File: src/rtl/tl_xing_rr_arbiter.sv
// ----------------------------------------------------------------------------
// tl_xing_rr_arbiter
//
// Round-robin arbiter that shares one TL-UL bus-crossing port (A/D channels,
// 64-bit data) between NUM_REQ = 1<<REQ_BITS clients. It drives the widget_in
// side of the width-widget/bus-xing coupler.
//
// A channel: one client is granted per cycle. The granted client's fields
// pass straight through, and its source is extended with the client index,
// out_a_bits_source = {grant_idx, client_source}. Two things keep the grant
// on one client. A multi-beat Put holds the grant until its last beat fires.
// A stalled (valid && !ready) message keeps the grant until it is accepted.
//
// D channel: responses are steered back by the top REQ_BITS bits of
// out_d_bits_source. Those bits are stripped before the source reaches the
// clients. All other D fields are broadcast to every client.
//
// Both channels have zero latency and no buffering.
//
// Ports
//   clock, reset          clock; asynchronous active-high reset
//   in_a_*                per-client A channels (packed, client i in slice i)
//   in_d_*                per-client D valid/ready, shared D payload
//   out_a_*               A channel towards the coupler
//   out_d_*               D channel from the coupler
//   perf_grants           (TL_XING_ARB_PERF_EN only) per-client 16-bit
//                         saturating count of completed A messages
//
// Build option
//   TL_XING_ARB_PERF_EN   adds the perf_grants port and its counters.
//                         Arbitration is identical with or without it.
// ----------------------------------------------------------------------------
module tl_xing_rr_arbiter #(
  parameter  int REQ_BITS  = 1,
  parameter  int SRC_W     = 5,
  parameter  int ADDR_W    = 31,
  localparam int NUM_REQ   = 1 << REQ_BITS,
  localparam int OUT_SRC_W = SRC_W + REQ_BITS
) (
  input  logic                      clock,
  input  logic                      reset,
  // client A channels
  input  logic [NUM_REQ-1:0]        in_a_valid,
  output logic [NUM_REQ-1:0]        in_a_ready,
  input  logic [3*NUM_REQ-1:0]      in_a_bits_opcode,
  input  logic [3*NUM_REQ-1:0]      in_a_bits_param,
  input  logic [3*NUM_REQ-1:0]      in_a_bits_size,
  input  logic [SRC_W*NUM_REQ-1:0]  in_a_bits_source,
  input  logic [ADDR_W*NUM_REQ-1:0] in_a_bits_address,
  input  logic [8*NUM_REQ-1:0]      in_a_bits_mask,
  input  logic [64*NUM_REQ-1:0]     in_a_bits_data,
  input  logic [NUM_REQ-1:0]        in_a_bits_corrupt,
  // client D channels
  input  logic [NUM_REQ-1:0]        in_d_ready,
  output logic [NUM_REQ-1:0]        in_d_valid,
  output logic [2:0]                in_d_bits_opcode,
  output logic [1:0]                in_d_bits_param,
  output logic [2:0]                in_d_bits_size,
  output logic [SRC_W-1:0]          in_d_bits_source,
  output logic                      in_d_bits_sink,
  output logic                      in_d_bits_denied,
  output logic [63:0]               in_d_bits_data,
  output logic                      in_d_bits_corrupt,
  // coupler A channel
  output logic                      out_a_valid,
  input  logic                      out_a_ready,
  output logic [2:0]                out_a_bits_opcode,
  output logic [2:0]                out_a_bits_param,
  output logic [2:0]                out_a_bits_size,
  output logic [OUT_SRC_W-1:0]      out_a_bits_source,
  output logic [ADDR_W-1:0]         out_a_bits_address,
  output logic [7:0]                out_a_bits_mask,
  output logic [63:0]               out_a_bits_data,
  output logic                      out_a_bits_corrupt,
  // coupler D channel
  input  logic                      out_d_valid,
  output logic                      out_d_ready,
  input  logic [2:0]                out_d_bits_opcode,
  input  logic [1:0]                out_d_bits_param,
  input  logic [2:0]                out_d_bits_size,
  input  logic [OUT_SRC_W-1:0]      out_d_bits_source,
  input  logic                      out_d_bits_sink,
  input  logic                      out_d_bits_denied,
  input  logic [63:0]               out_d_bits_data,
  input  logic                      out_d_bits_corrupt
`ifdef TL_XING_ARB_PERF_EN
  ,
  output logic [16*NUM_REQ-1:0]     perf_grants
`endif
);

  localparam logic [2:0] OP_PUT_FULL    = 3'd0;
  localparam logic [2:0] OP_PUT_PARTIAL = 3'd1;

  // Number of data beats in a message. Only Puts carry data. A 64-bit beat
  // holds 8 bytes, and size is capped at 6 (64 bytes, 8 beats).
  function automatic logic [3:0] beats_of(input logic [2:0] opcode,
                                          input logic [2:0] size);
    logic [2:0] sz;
    sz = (size > 3'd6) ? 3'd6 : size;
    if ((opcode == OP_PUT_FULL || opcode == OP_PUT_PARTIAL) && sz > 3'd3)
      return 4'd1 << (sz - 3'd3);
    return 4'd1;
  endfunction

  // Arbitration state
  logic [REQ_BITS-1:0] rr_ptr;      // next preferred client
  logic                locked;      // mid-burst: grant pinned to owner
  logic                held;        // stalled message: grant pinned to owner
  logic [REQ_BITS-1:0] owner;
  logic [2:0]          beats_left;  // beats still to fire after the current one

  logic [REQ_BITS-1:0] grant;
  logic [REQ_BITS-1:0] cand;

  // Scan from the highest offset down, so the client closest to rr_ptr is
  // the one left in grant. With no valid client, grant falls back to rr_ptr.
  // out_a_valid is then 0, so that fallback value has no effect.
  // NOTE: every variable written in always_comb is given a default first.
  // Otherwise a path that skips the assignment infers a latch.
  always_comb begin
    grant = rr_ptr;
    cand  = rr_ptr;
    if (locked || held) begin
      grant = owner;
    end else begin
      for (int k = NUM_REQ - 1; k >= 0; k--) begin
        cand = rr_ptr + REQ_BITS'(k);
        if (in_a_valid[cand]) grant = cand;
      end
    end
  end

  // Mux the granted client's A fields
  logic [2:0]        sel_opcode, sel_param, sel_size;
  logic [SRC_W-1:0]  sel_source;
  logic [ADDR_W-1:0] sel_address;
  logic [7:0]        sel_mask;
  logic [63:0]       sel_data;
  logic              sel_corrupt;

  always_comb begin
    sel_opcode  = '0;
    sel_param   = '0;
    sel_size    = '0;
    sel_source  = '0;
    sel_address = '0;
    sel_mask    = '0;
    sel_data    = '0;
    sel_corrupt = 1'b0;
    in_a_ready  = '0;
    for (int i = 0; i < NUM_REQ; i++) begin
      if (REQ_BITS'(i) == grant) begin
        sel_opcode    = in_a_bits_opcode[3*i +: 3];
        sel_param     = in_a_bits_param[3*i +: 3];
        sel_size      = in_a_bits_size[3*i +: 3];
        sel_source    = in_a_bits_source[SRC_W*i +: SRC_W];
        sel_address   = in_a_bits_address[ADDR_W*i +: ADDR_W];
        sel_mask      = in_a_bits_mask[8*i +: 8];
        sel_data      = in_a_bits_data[64*i +: 64];
        sel_corrupt   = in_a_bits_corrupt[i];
        in_a_ready[i] = out_a_ready & in_a_valid[i];
      end
    end
  end

  assign out_a_valid        = in_a_valid[grant];
  assign out_a_bits_opcode  = sel_opcode;
  assign out_a_bits_param   = sel_param;
  assign out_a_bits_size    = sel_size;
  assign out_a_bits_source  = {grant, sel_source};
  assign out_a_bits_address = sel_address;
  assign out_a_bits_mask    = sel_mask;
  assign out_a_bits_data    = sel_data;
  assign out_a_bits_corrupt = sel_corrupt;

  logic       a_fire;
  logic [3:0] grant_beats;
  logic       msg_done;

  assign a_fire      = out_a_valid & out_a_ready;
  assign grant_beats = beats_of(sel_opcode, sel_size);
  // A message completes on a single-beat fire or on the last burst beat
  assign msg_done    = a_fire & (locked ? (beats_left == 3'd1)
                                        : (grant_beats == 4'd1));

  // NOTE: sequential state is updated with non-blocking assignments only.
  // Every register then samples pre-edge values, whatever the statement order.
  always_ff @(posedge clock or posedge reset) begin
    if (reset) begin
      rr_ptr     <= '0;
      locked     <= 1'b0;
      held       <= 1'b0;
      owner      <= '0;
      beats_left <= '0;
    end else if (a_fire) begin
      held <= 1'b0;
      if (locked) begin
        beats_left <= beats_left - 3'd1;
        if (beats_left == 3'd1) locked <= 1'b0;
      end else if (grant_beats > 4'd1) begin
        locked     <= 1'b1;
        owner      <= grant;
        beats_left <= 3'(grant_beats - 4'd1);
      end
      if (msg_done) rr_ptr <= grant + REQ_BITS'(1);
    end else if (out_a_valid) begin
      // Stalled: pin the grant so the offered message cannot be swapped
      held  <= 1'b1;
      owner <= grant;
    end
  end

`ifdef TL_XING_ARB_PERF_EN
  logic [15:0] perf_cnt [NUM_REQ];

  // NOTE: this counter array is reset element by element. The counts must
  // start from a known 0, so it is not left to power-up state like a RAM.
  always_ff @(posedge clock or posedge reset) begin
    if (reset) begin
      for (int i = 0; i < NUM_REQ; i++) perf_cnt[i] <= '0;
    end else if (msg_done && perf_cnt[grant] != 16'hFFFF) begin
      perf_cnt[grant] <= perf_cnt[grant] + 16'd1;
    end
  end

  always_comb begin
    perf_grants = '0;
    for (int i = 0; i < NUM_REQ; i++) perf_grants[16*i +: 16] = perf_cnt[i];
  end
`endif

  // D channel: steer by the index carried in the top source bits
  logic [REQ_BITS-1:0] d_idx;
  assign d_idx = out_d_bits_source[OUT_SRC_W-1 -: REQ_BITS];

  always_comb begin
    in_d_valid = '0;
    for (int i = 0; i < NUM_REQ; i++)
      in_d_valid[i] = out_d_valid & (REQ_BITS'(i) == d_idx);
  end

  assign out_d_ready       = in_d_ready[d_idx];
  assign in_d_bits_opcode  = out_d_bits_opcode;
  assign in_d_bits_param   = out_d_bits_param;
  assign in_d_bits_size    = out_d_bits_size;
  assign in_d_bits_source  = out_d_bits_source[SRC_W-1:0];
  assign in_d_bits_sink    = out_d_bits_sink;
  assign in_d_bits_denied  = out_d_bits_denied;
  assign in_d_bits_data    = out_d_bits_data;
  assign in_d_bits_corrupt = out_d_bits_corrupt;

endmodule

File: config.mk
export PLATFORM = ihp-sg13g2
export DESIGN_NAME = tl_xing_rr_arbiter
export DESIGN_NICKNAME = d
export VERILOG_FILES = /design/src/rtl/tl_xing_rr_arbiter.sv
export SDC_FILE = /design/constraint.sdc
export NUM_CORES = 1
export LEC_CHECK = 0
export BUFFER_PORTS_ARGS = -buffer_cell sg13g2_buf_2
export CORE_AREA = 20 20 160 163
export DETAILED_ROUTE_END_ITERATION = 16
export DIE_AREA = 0 0 180 183
export GPL_ROUTABILITY_DRIVEN = 1
export PLACE_DENSITY_LB_ADDON = 0.3
export SYNTH_ARGS = -nofsm -noshare
export SYNTH_HDL_FRONTEND = slang
export SYNTH_SLANG_ARGS = --single-unit
File: constraint.sdc
create_clock -name clock -period 2.27 [get_ports clock]
set_input_delay 0.454 -clock clock [delete_from_list [all_inputs] [get_ports clock]]
set_output_delay 0.454 -clock clock [all_outputs]
set_load 0.01 [all_outputs]
==> run summary, run 1 <==
Cells on worst reg2reg path -> 9
Height of the chip -> 183 µm
Hold_sp -> beats_left[2]
Number of cell rows -> 37
Number of hold-slack violations in the final timing report -> 0
Number of buffers between clock root and the deepest sink -> 2
Detailed-route via count -> 3045
Routed WL per cell -> 36.0 µm
Final weighted congestion in routability-driven placement -> 0.697
Number of antenna-violating nets in the routed design -> 0
Clock transition at the registers of the reported paths -> 0.02 ns
Fraction of final layout cells with drive strength greater than 1 -> 64.8%
Root buffer selected by CTS -> sg13g2_buf_8
Overall overflow remaining after global route -> 0
Count of cell types in the netlist -> 26
Post-DR vias/cell -> 5.13
Worst Path Arrival -> 1.58 ns
Power, Total -> 2.98 mW
Number of nets in the layout -> 920
Post-route DRC violation count -> 0
Total Wirelength -> 21.4 mm
Final max-slew violation count -> 0
Total CTS buffers -> 3
Synthesis-stage register bit count -> 7
DP Wirelength -> 19.8 mm
Kind of end point of the critical path -> output port
Number of detailed-route iterations in the first pass -> 4
Cell count of the worst hold path -> 2
Layout Area Growth over Synthesis -> 68.1%
Number of antenna violations at the first check in global routing -> 0
Worst-case vdd ir drop -> 4.40 mV
Data required, critical path -> 1.82 ns
Floorplan die width -> 180 µm
Global-route wire length before repair -> 29.4 mm
Count of pins on the block boundary -> 530
Number of DRC markers in iteration 0 -> 157
Final critical delay including setup and external delays -> 2.03 ns
Worst Path Max Fanout -> 8
Cell count after placement -> 590
Fin crit share -> 89.5%
Final setup violation count -> 0
Maximum level of the CTS H-tree -> 1
Leakage power total -> 851 nW
TritonCTS clock tree -> built
RSZ-0062 raised after global routing -> no
Synth Net Count -> 616
Number of tapcells -> 0
Core Footprint -> 0.0195 mm²
Clock latency of the later-clocked register in the worst-skew pair -> 0.12 ns
Pins over their fanout limit -> 0
Worst setup path category -> in -> out
Max-Cap Viols -> 0
FF-to-FF Start -> locked
Syn Std Cell Area -> 0.00402 mm²
Die Area -> 0.0329 mm²
Run status -> finished clean
Count of placed standard cells in the final layout, fillers left out -> 594
Number of warning messages in the yosys log -> 1
CTS-repair resized insts -> 0
Initial Util -> 20.6%
All-layer global routing usage -> 8.21%
Number of standard cells after synthesis -> 291
Total negative setup slack -> 0 ns
Number of hold-repair buffers added at the cts stage -> 0
Avg Cell Area, Syn -> 13.8 µm²
Transition at the pin with the smallest max-transition slack -> 0.264 ns
Pwr per Cell Area -> 441 mW/mm²
CP Launch Point -> in_a_valid[0]
Hold/Removal Path Class -> reg -> reg
Largest net degree at the start of global routing -> 9
Clock Skew -> 0.000236 ns
Max Fclk -> 0.492 GHz
CTS Sinks -> 7
Sequential area share after synthesis -> 8.53%
Port-buffer cells -> 369
Setup crit start kind -> input pin
Buffer count from post-CTS setup fixing -> 0
Filler cells -> 1311
Number of diodes added for antenna fixing -> 0
Max-slew headroom at the worst pin -> 89.5%
Final hold slack -> 0.294 ns
Number of global-route vias before repair -> 3348
## layout make-up
cell class	instances	area, µm²	area share [%]
inverters	9	50.8	0.751
clock inverters	1	5.44	0.0805
multi-input cells	177	2700	40.0
flip-flops and latches	7	343	5.07
clock buffers	3	70.8	1.05
repair buffers	397	3590	53.1
## sequential cells by signal (all words and copies together) (netlist names)
signal      flops
beats_left      3
held            1
locked          1
owner           1
rr_ptr          1
## where the power goes
part | total, mW | internal (mW) | switching, mW
clock | 0.136 | 0.0983 | 0.0370
sequential | 0.267 | 0.241 | 0.0255
combinational | 2.58 | 1.45 | 1.12
## worst max-delay path, stage by stage
cell and delay, ns:
sg13g2_buf_2 0.07, sg13g2_inv_2 0.04, sg13g2_o21ai_1 0.06, sg13g2_o21ai_1 0.17
sg13g2_buf_8 0.14, sg13g2_buf_1 0.17, sg13g2_buf_2 0.19, sg13g2_mux2_1 0.19
sg13g2_buf_2 0.09
## cell usage after synthesis
master | n | area [µm²]
sg13g2_or2_1 | 2 | 18.1
sg13g2_a21oi_2 | 1 | 14.5
sg13g2_and3_1 | 1 | 12.7
sg13g2_dfrbpq_1 | 7 | 343
sg13g2_nor2_2 | 1 | 10.9
sg13g2_nor4_1 | 1 | 10.9
sg13g2_buf_4 | 2 | 29.0
sg13g2_mux2_1 | 119 | 2160
sg13g2_inv_1 | 8 | 43.5
sg13g2_nor2b_1 | 3 | 27.2
sg13g2_buf_2 | 1 | 9.07
sg13g2_and2_1 | 1 | 9.07
sg13g2_a21o_1 | 3 | 38.1
sg13g2_nand3_1 | 3 | 27.2
sg13g2_a21oi_1 | 5 | 45.4
sg13g2_a221oi_1 | 1 | 14.5
sg13g2_nand2b_1 | 1 | 9.07
sg13g2_buf_8 | 12 | 283
sg13g2_buf_1 | 83 | 602
sg13g2_nor3_1 | 1 | 9.07
sg13g2_nand2_1 | 9 | 65.3
sg13g2_or3_1 | 2 | 25.4
sg13g2_inv_2 | 1 | 7.26
sg13g2_o21ai_1 | 15 | 136
sg13g2_mux2_2 | 1 | 20.0
sg13g2_nor2_1 | 7 | 50.8
## metrics by stage
stage	area, µm²	worst slack, ns	utilization, %
after detailed placement	6680	0.219	34.2
after CTS	6760	0.218	34.6
final	6760	0.239	34.6
after global routing	6760	0.132	34.6
after global placement	6680	0.215	34.2
after floorplan	4020	0.663	-
## metal layers
metal	vias up	GRT usage [%]	wire, µm
Metal1	1541	-	-
Metal5	-	0	1
Metal4	2	0.0553	109
Metal2	1466	18.1	10400
Metal3	36	15.0	10900
## worst paths after layout
path                            slack [ns]                   to
worst max-delay path                  0.24  out_a_bits_data[37]
worst min-delay path                  0.29        beats_left[2]
worst max register to register        0.61               rr_ptr
worst min register to register        0.29        beats_left[2]
max in group asynchronous             1.55        beats_left[0]
min in group asynchronous             0.70                 held
## cell families after synthesis
| kind of cell | synth area share [%] |
|---|---|
| compound gates | 6.18 |
| flops | 8.53 |
| simple gates | 6.86 |
| buf+inv | 24.2 |
| mux | 54.2 |
## placed cells by master, fill, tap and decap left out, types with 4 or more instances in the layout
| cell | count |
|---|---|
| sg13g2_buf_2 | 376 |
| sg13g2_buf_1 | 19 |
| sg13g2_inv_1 | 9 |
| sg13g2_buf_8 | 4 |
| sg13g2_nand2_1 | 9 |
| sg13g2_a21oi_1 | 5 |
| sg13g2_mux2_1 | 119 |
| sg13g2_o21ai_1 | 15 |
| sg13g2_nor2_1 | 7 |
| sg13g2_dfrbpq_1 | 7 |
Note: power is estimated with default switching activity, not from simulation.
==> run 2: changes to the inputs <==
Settings changed: BUFFER_PORTS_ARGS -buffer_cell sg13g2_buf_2 to -buffer_cell sg13g2_buf_4, GPL_ROUTABILITY_DRIVEN 1 to not set.
==> run 2 against run 1 <==
Net effect:
- cell area rose by 29%
- wire length rose by 5.8%
- die area did not move
- worst hold slack improved by 0.011 ns
- first-iteration DRC count fell by 17%
- non-clock buffer count fell by 2
- count of clock-buffer cells in the layout did not move
- critical path type unchanged
==> run summary, run 2 (same netlist as run 1, synthesis figures left out) <==
Cell count after placement -> 588 (-0.34%)
Final critical delay including setup and external delays -> 2.05 ns (+0.0152 ns)
Most frequent cells in the layout -> 370 x sg13g2_buf_4, 119 x sg13g2_mux2_1, 16 x sg13g2_buf_1
Slack of the worst reg-to-reg path -> 0.54 ns (-0.07 ns)
Number of antenna-violating nets in the routed design -> 0 (unchanged)
Fraction of final layout cells with drive strength greater than 1 -> 65.2% (+0.39 points)
Reg2reg end -> rr_ptr
GR peak layer -> Metal2
Detailed-route via count -> 2959 (-2.8%)
Initial Util -> 20.6% (unchanged)
Number of antenna violations at the first check in global routing -> 0 (unchanged)
Largest register by flop count -> beats_left
Buffer count from post-CTS setup fixing -> 0 (unchanged)
Worst Path Max Fanout -> 8 (unchanged)
Maximum level of the CTS H-tree -> 1 (unchanged)
Global-route wire length before repair -> 30.7 mm (+4.5%)
Core Footprint -> 0.0195 mm² (unchanged)
Post-DR vias/cell -> 5.00 (-2.5%)
Transition at the pin with the smallest max-transition slack -> 0.250 ns (-0.0137 ns)
DP Wirelength -> 21.4 mm (+8.1%)
Routed WL per cell -> 38.2 µm (+6.2%)
Number of detailed-route iterations in the first pass -> 4 (unchanged)
Final setup violation count -> 0 (unchanged)
CTS-repair resized insts -> 0 (unchanged)
Number of tapcells -> 0 (unchanged)
Max-slew headroom at the worst pin -> 90.0% (+0.55 points)
Cells on worst reg2reg path -> 9 (unchanged)
Total Wirelength -> 22.6 mm (+5.8%)
Hold_sp -> beats_left[2]
FF-to-FF Start -> locked
Total negative setup slack -> 0 ns (unchanged)
Number of cell rows -> 37 (unchanged)
Post-route DRC violation count -> 0 (unchanged)
Run status -> finished clean
Largest net degree at the start of global routing -> 9 (unchanged)
Number of buffers between clock root and the deepest sink -> 2 (unchanged)
Global-route track usage on Metal3 -> 16.8% (+1.8 points)
Filler cells -> 1159 (-12%)
Leakage power total -> 781 nW (-8.1%)
Root buffer selected by CTS -> sg13g2_buf_8
Number of hold-repair buffers added at the cts stage -> 0 (unchanged)
Cell count of the worst hold path -> 2 (unchanged)
RSZ-0062 raised after global routing -> no
Data required, critical path -> 1.82 ns (about the same)
Max Fclk -> 0.489 GHz (-0.74%)
Max-Cap Viols -> 0 (unchanged)
Count of pins on the block boundary -> 530 (unchanged)
Clock latency of the later-clocked register in the worst-skew pair -> 0.12 ns (about the same)
TritonCTS clock tree -> built
Pins over their fanout limit -> 0 (unchanged)
Layout Area Growth over Synthesis -> 117%
Number of hold-slack violations in the final timing report -> 0 (unchanged)
Kind of end point of the critical path -> output port
Pwr per Cell Area -> 392 mW/mm² (-11%)
Height of the chip -> 183 µm (unchanged)
Total CTS buffers -> 3 (unchanged)
Number of nets in the layout -> 918 (-0.22%)
Count of placed standard cells in the final layout, fillers left out -> 592 (-0.34%)
Most common cell after layout, fill and taps aside -> sg13g2_buf_4
Clock Skew -> 0.00157 ns (+0.00134 ns)
Fin crit share -> 90.2% (+0.67 points)
Clock transition at the registers of the reported paths -> 0.02 ns (about the same)
All-layer global routing usage -> 8.82% (+0.61 points)
Final hold slack -> 0.304 ns (+0.0107 ns)
Final weighted congestion in routability-driven placement -> 0.689 (-1.2%)
Setup crit start kind -> input pin
Flip-flop count of the largest register, all copies and words added -> 3 (unchanged)
Routing usage on Metal4 -> 0.0553% (unchanged)
Hold/Removal Path Class -> reg -> reg
Overall overflow remaining after global route -> 0 (unchanged)
Final max-slew violation count -> 0 (unchanged)
Number of global-route vias before repair -> 3358 (+0.30%)
Die Area -> 0.0329 mm² (unchanged)
Worst setup path category -> in -> out
Floorplan die width -> 180 µm (unchanged)
Number of DRC markers in iteration 0 -> 130 (-17%)
CTS Sinks -> 7 (unchanged)
Worst-case vdd ir drop -> 5.57 mV (+27%)
Worst Path Arrival -> 1.59 ns (about the same)
Metal2 global-route usage -> 18.5% (+0.46 points)
Hold-critical path endpoint -> beats_left[2]
Number of diodes added for antenna fixing -> 0 (unchanged)
Port-buffer cells -> 369 (unchanged)
-- run 2: cell types whose count changed in the layout (fill, tap and decap cells not counted), sizes merged --
cell  before  now
buf      400  398
-- run 2: worst max-delay path by stage --
stage / startpoint / end / slack (ns) / cells past startpoint
4_1_cts: in_a_valid[0] / out_a_bits_mask[3] / 0.17 / 9
2_1_floorplan: in_a_valid[0] / out_a_bits_address[29] / 0.66 / 7
3_5_place_dp: in_a_valid[0] / out_a_bits_mask[3] / 0.18 / 9
5_1_grt: in_a_valid[0] / out_a_bits_mask[3] / 0.10 / 9
6_report: in_a_valid[0] / out_a_bits_mask[3] / 0.22 / 9
3_3_place_gp: in_a_valid[0] / out_a_bits_mask[3] / 0.20 / 9
-- run 2: routing by layer --
metal	wire length (µm)	vias up	part of all wire (%)
Metal2	10500	1395	46
Metal4	80	4	0.35
Metal5	10	-	0.044
Metal1	-	1534	-
Metal3	12100	26	53
-- run 2: cell type report --
type,count,area [µm²],share of cell area [%]
Clock buffer,3,70.8,0.809
Clock inverter,1,5.44,0.0623
Inverter,9,50.8,0.581
Multi-Input combinational cell,177,2700,30.9
Sequential cell,7,343,3.92
Timing Repair Buffer,395,5570,63.7
-- run 2: metrics by stage --
stage                     utilization [%]  power, mW  setup WS (ns)  cell area [µm²]
after CTS                            44.7       3.47          0.172             8740
after detailed placement             44.4       3.32          0.177             8670
final                                44.7       3.43          0.223             8740
after floorplan                         -       2.11          0.663             4020
after global routing                 44.7       3.63          0.104             8740
after global placement               44.4       3.30          0.199             8670
-- run 2: worst max-delay path: stages --
cell	delay [ns]
sg13g2_buf_4	0.06
sg13g2_inv_2	0.04
sg13g2_o21ai_1	0.07
sg13g2_o21ai_1	0.17
sg13g2_buf_4	0.17
sg13g2_buf_2	0.12
sg13g2_buf_1	0.20
sg13g2_mux2_1	0.22
sg13g2_buf_4	0.09
-- run 2: report_power, final --
part           internal (mW)  total [mW]  switching, mW
clock network         0.0983       0.136         0.0374
registers              0.241       0.273         0.0313
logic                   1.87        3.02           1.16
==> run 3: changes to the inputs <==
Clock period 2.27 ns to 2.2 ns, I/O delays scaled along.
==> run 3 against run 2 <==
Net effect:
- non-clock buffer count is 1 higher
- via count is 1.4% lower
- cell count is 0.17% higher
- critical path depth stayed put
==> run summary, run 3 (same netlist as run 1, synthesis figures left out) <==
Hold/Removal Path Class -> reg -> reg
Final weighted congestion in routability-driven placement -> 0.693 (+0.58%)
CTS Sinks -> 7 (unchanged)
Final setup violation count -> 0 (unchanged)
Number of hold-repair buffers added at the cts stage -> 0 (unchanged)
Worst Path Max Fanout -> 7 (-1)
Number of tapcells -> 0 (unchanged)
All-layer global routing usage -> 8.90% (+0.080 points)
Flip-flop count of the largest register, all copies and words added -> 3 (unchanged)
Buffer count from post-CTS setup fixing -> 0 (unchanged)
Number of DRC markers in iteration 0 -> 100 (-23%)
Clock Skew -> 0.00144 ns (-0.000132 ns)
Logic pwr share -> 88.4% (+0.3 points)
FF-to-FF Start -> locked
Initial Util -> 20.6% (unchanged)
Leakage power total -> 780 nW (-0.21%)
Worst Path Arrival -> 1.52 ns (-0.07 ns)
TritonCTS clock tree -> built
Number of diodes added for antenna fixing -> 0 (unchanged)
Clock network power share -> 3.8% (-0.2 points)
Detailed-route via count -> 2918 (-1.4%)
Transition at the pin with the smallest max-transition slack -> 0.266 ns (+0.0163 ns)
Floorplan die width -> 180 µm (unchanged)
Post-DR vias/cell -> 4.92 (-1.6%)
Number of hold-slack violations in the final timing report -> 0 (unchanged)
Overall overflow remaining after global route -> 0 (unchanged)
Final max-slew violation count -> 0 (unchanged)
Root buffer selected by CTS -> sg13g2_buf_8
Number of detailed-route iterations in the first pass -> 4 (unchanged)
Worst setup path category -> in -> out
Worst path top cell family by delay -> buffers and inverters
Max Fclk -> 0.511 GHz
Final hold slack -> 0.303 ns (-0.00104 ns)
Cell-by-cell trace of the critical path -> buf_4 -> inv_2 -> o21ai_1 -> o21ai_1 -> buf_2 -> buf_2 -> buf_1 -> mux2_1 -> buf_4
Port-buffer cells -> 369 (unchanged)
Routed WL per cell -> 38.6 µm (+0.97%)
Most frequent cells in the layout -> 370 x sg13g2_buf_4, 119 x sg13g2_mux2_1, 18 x sg13g2_buf_1
Number of nets in the layout -> 919 (+0.11%)
Clock transition at the registers of the reported paths -> 0.02 ns (about the same)
Die Area -> 0.0329 mm² (unchanged)
Data required, critical path -> 1.76 ns (-0.06 ns)
Pwr per Cell Area -> 409 mW/mm² (+4.1%)
Count of pins on the block boundary -> 530 (unchanged)
Critical path buffer and inverter count -> 6 (unchanged)
Total negative setup slack -> 0 ns (unchanged)
Slack of the critical path -> 0.244 ns (+0.0208 ns)
Kind of end point of the critical path -> output port
Fin crit share -> 88.9%
Clock latency of the later-clocked register in the worst-skew pair -> 0.12 ns (about the same)
CTS-repair resized insts -> 0 (unchanged)
Filler cells -> 1162 (+0.26%)
Largest register by flop count -> beats_left
Most common cell after layout, fill and taps aside -> sg13g2_buf_4
Height of the chip -> 183 µm (unchanged)
Number of buffers between clock root and the deepest sink -> 2 (unchanged)
Switching power share of the total -> 35.6% (-0.13 points)
Global-route wire length before repair -> 31.4 mm (+2.1%)
Number of antenna violations at the first check in global routing -> 0 (unchanged)
Post-route DRC violation count -> 0 (unchanged)
Run status -> finished clean
Number of global-route vias before repair -> 3338 (-0.60%)
Pins over their fanout limit -> 0 (unchanged)
Largest net degree at the start of global routing -> 9 (unchanged)
Max-slew headroom at the worst pin -> 89.4% (-0.65 points)
DP Wirelength -> 21.8 mm (+1.5%)
DP Worst Slack -> 0.235 ns (+0.0577 ns)
Design internal power -> 2.31 mW (+4.7%)
Fraction of final layout cells with drive strength greater than 1 -> 64.9% (-0.28 points)
Layout Area Growth over Synthesis -> 118%
Setup crit start kind -> input pin
Worst-case vdd ir drop -> 3.43 mV (-38%)
Maximum level of the CTS H-tree -> 1 (unchanged)
Total Wirelength -> 22.9 mm (+1.1%)
Sequential cell fraction of total power -> 7.7% (-0.3 points)
Core Footprint -> 0.0195 mm² (unchanged)
Slowest Stage Delay on Critical Path -> 0.21 ns (about the same)
Switching pwr -> 1.27 mW (+4.1%)
Slowest stage cell, crit path -> sg13g2_buf_1
Final critical delay including setup and external delays -> 1.96 ns
Hold_sp -> beats_left[2]
Max-Cap Viols -> 0 (unchanged)
Number of antenna-violating nets in the routed design -> 0 (unchanged)
Number of cell rows -> 37 (unchanged)
Total CTS buffers -> 3 (unchanged)
RSZ-0062 raised after global routing -> no
CP Launch Point -> in_a_valid[0]
run 3: tightest hold or removal path, delay by kind of cell, from the launching register on:
kind               cells  cell delay [ns]
AOI/OAI and AO/OA      2             0.08
DFF                    1             0.19
run 3: stage by stage:
| stage | area, µm² | instances | utilization, % | power (mW) |
|---|---|---|---|---|
| after global routing | 8780 | 593 | 44.9 | 3.80 |
| final | 8780 | 593 | 44.9 | 3.59 |
| after detailed placement | 8700 | 589 | 44.5 | 3.46 |
| after CTS | 8780 | 593 | 44.9 | 3.62 |
| after floorplan | 4020 | 291 | - | 2.17 |
| after global placement | 8700 | 589 | 44.5 | 3.45 |
run 3: path summary, 6_finish.rpt:
| check | to | slack (ns) | depth (start not counted) |
|---|---|---|---|
| setup / recovery | out_a_bits_data[63] | 0.24 | 9 |
| hold / removal | beats_left[2] | 0.30 | 2 |
| setup reg to reg | rr_ptr | 0.59 | 9 |
| hold reg to reg | beats_left[2] | 0.30 | 2 |
| max in group asynchronous | beats_left[0] | 1.50 | 2 |
| min in group asynchronous | owner | 0.68 | 2 |
run 3: metal layers:
metal | vias to the layer above | part of all wire (%) | wire length (µm) | track usage [%]
Metal5 | - | 0.44 | 101 | 0.147
Metal3 | 34 | 52 | 11900 | 16.4
Metal1 | 1537 | - | - | -
Metal2 | 1343 | 47 | 10700 | 19.0
Metal4 | 4 | 0.85 | 194 | 0.235
run 3: area by class of cell:
type                            instances  area (µm²)  area share [%]
Timing Repair Buffer                  396        5600            63.8
Multi-Input combinational cell        177        2700            30.8
Sequential cell                         7         343            3.91
Clock buffer                            3        70.8           0.806
Inverter                                9        50.8           0.579
Clock inverter                          1        5.44          0.0620
run 3: power by group through the flow:
stage	sequential (mW)	combinational (mW)	clock (mW)
2_1_floorplan	0.269	1.91	0
3_3_place_gp	0.276	3.17	0
3_5_place_dp	0.278	3.19	0
4_1_cts	0.277	3.20	0.140
5_1_grt	0.282	3.37	0.147
6_report	0.277	3.17	0.138
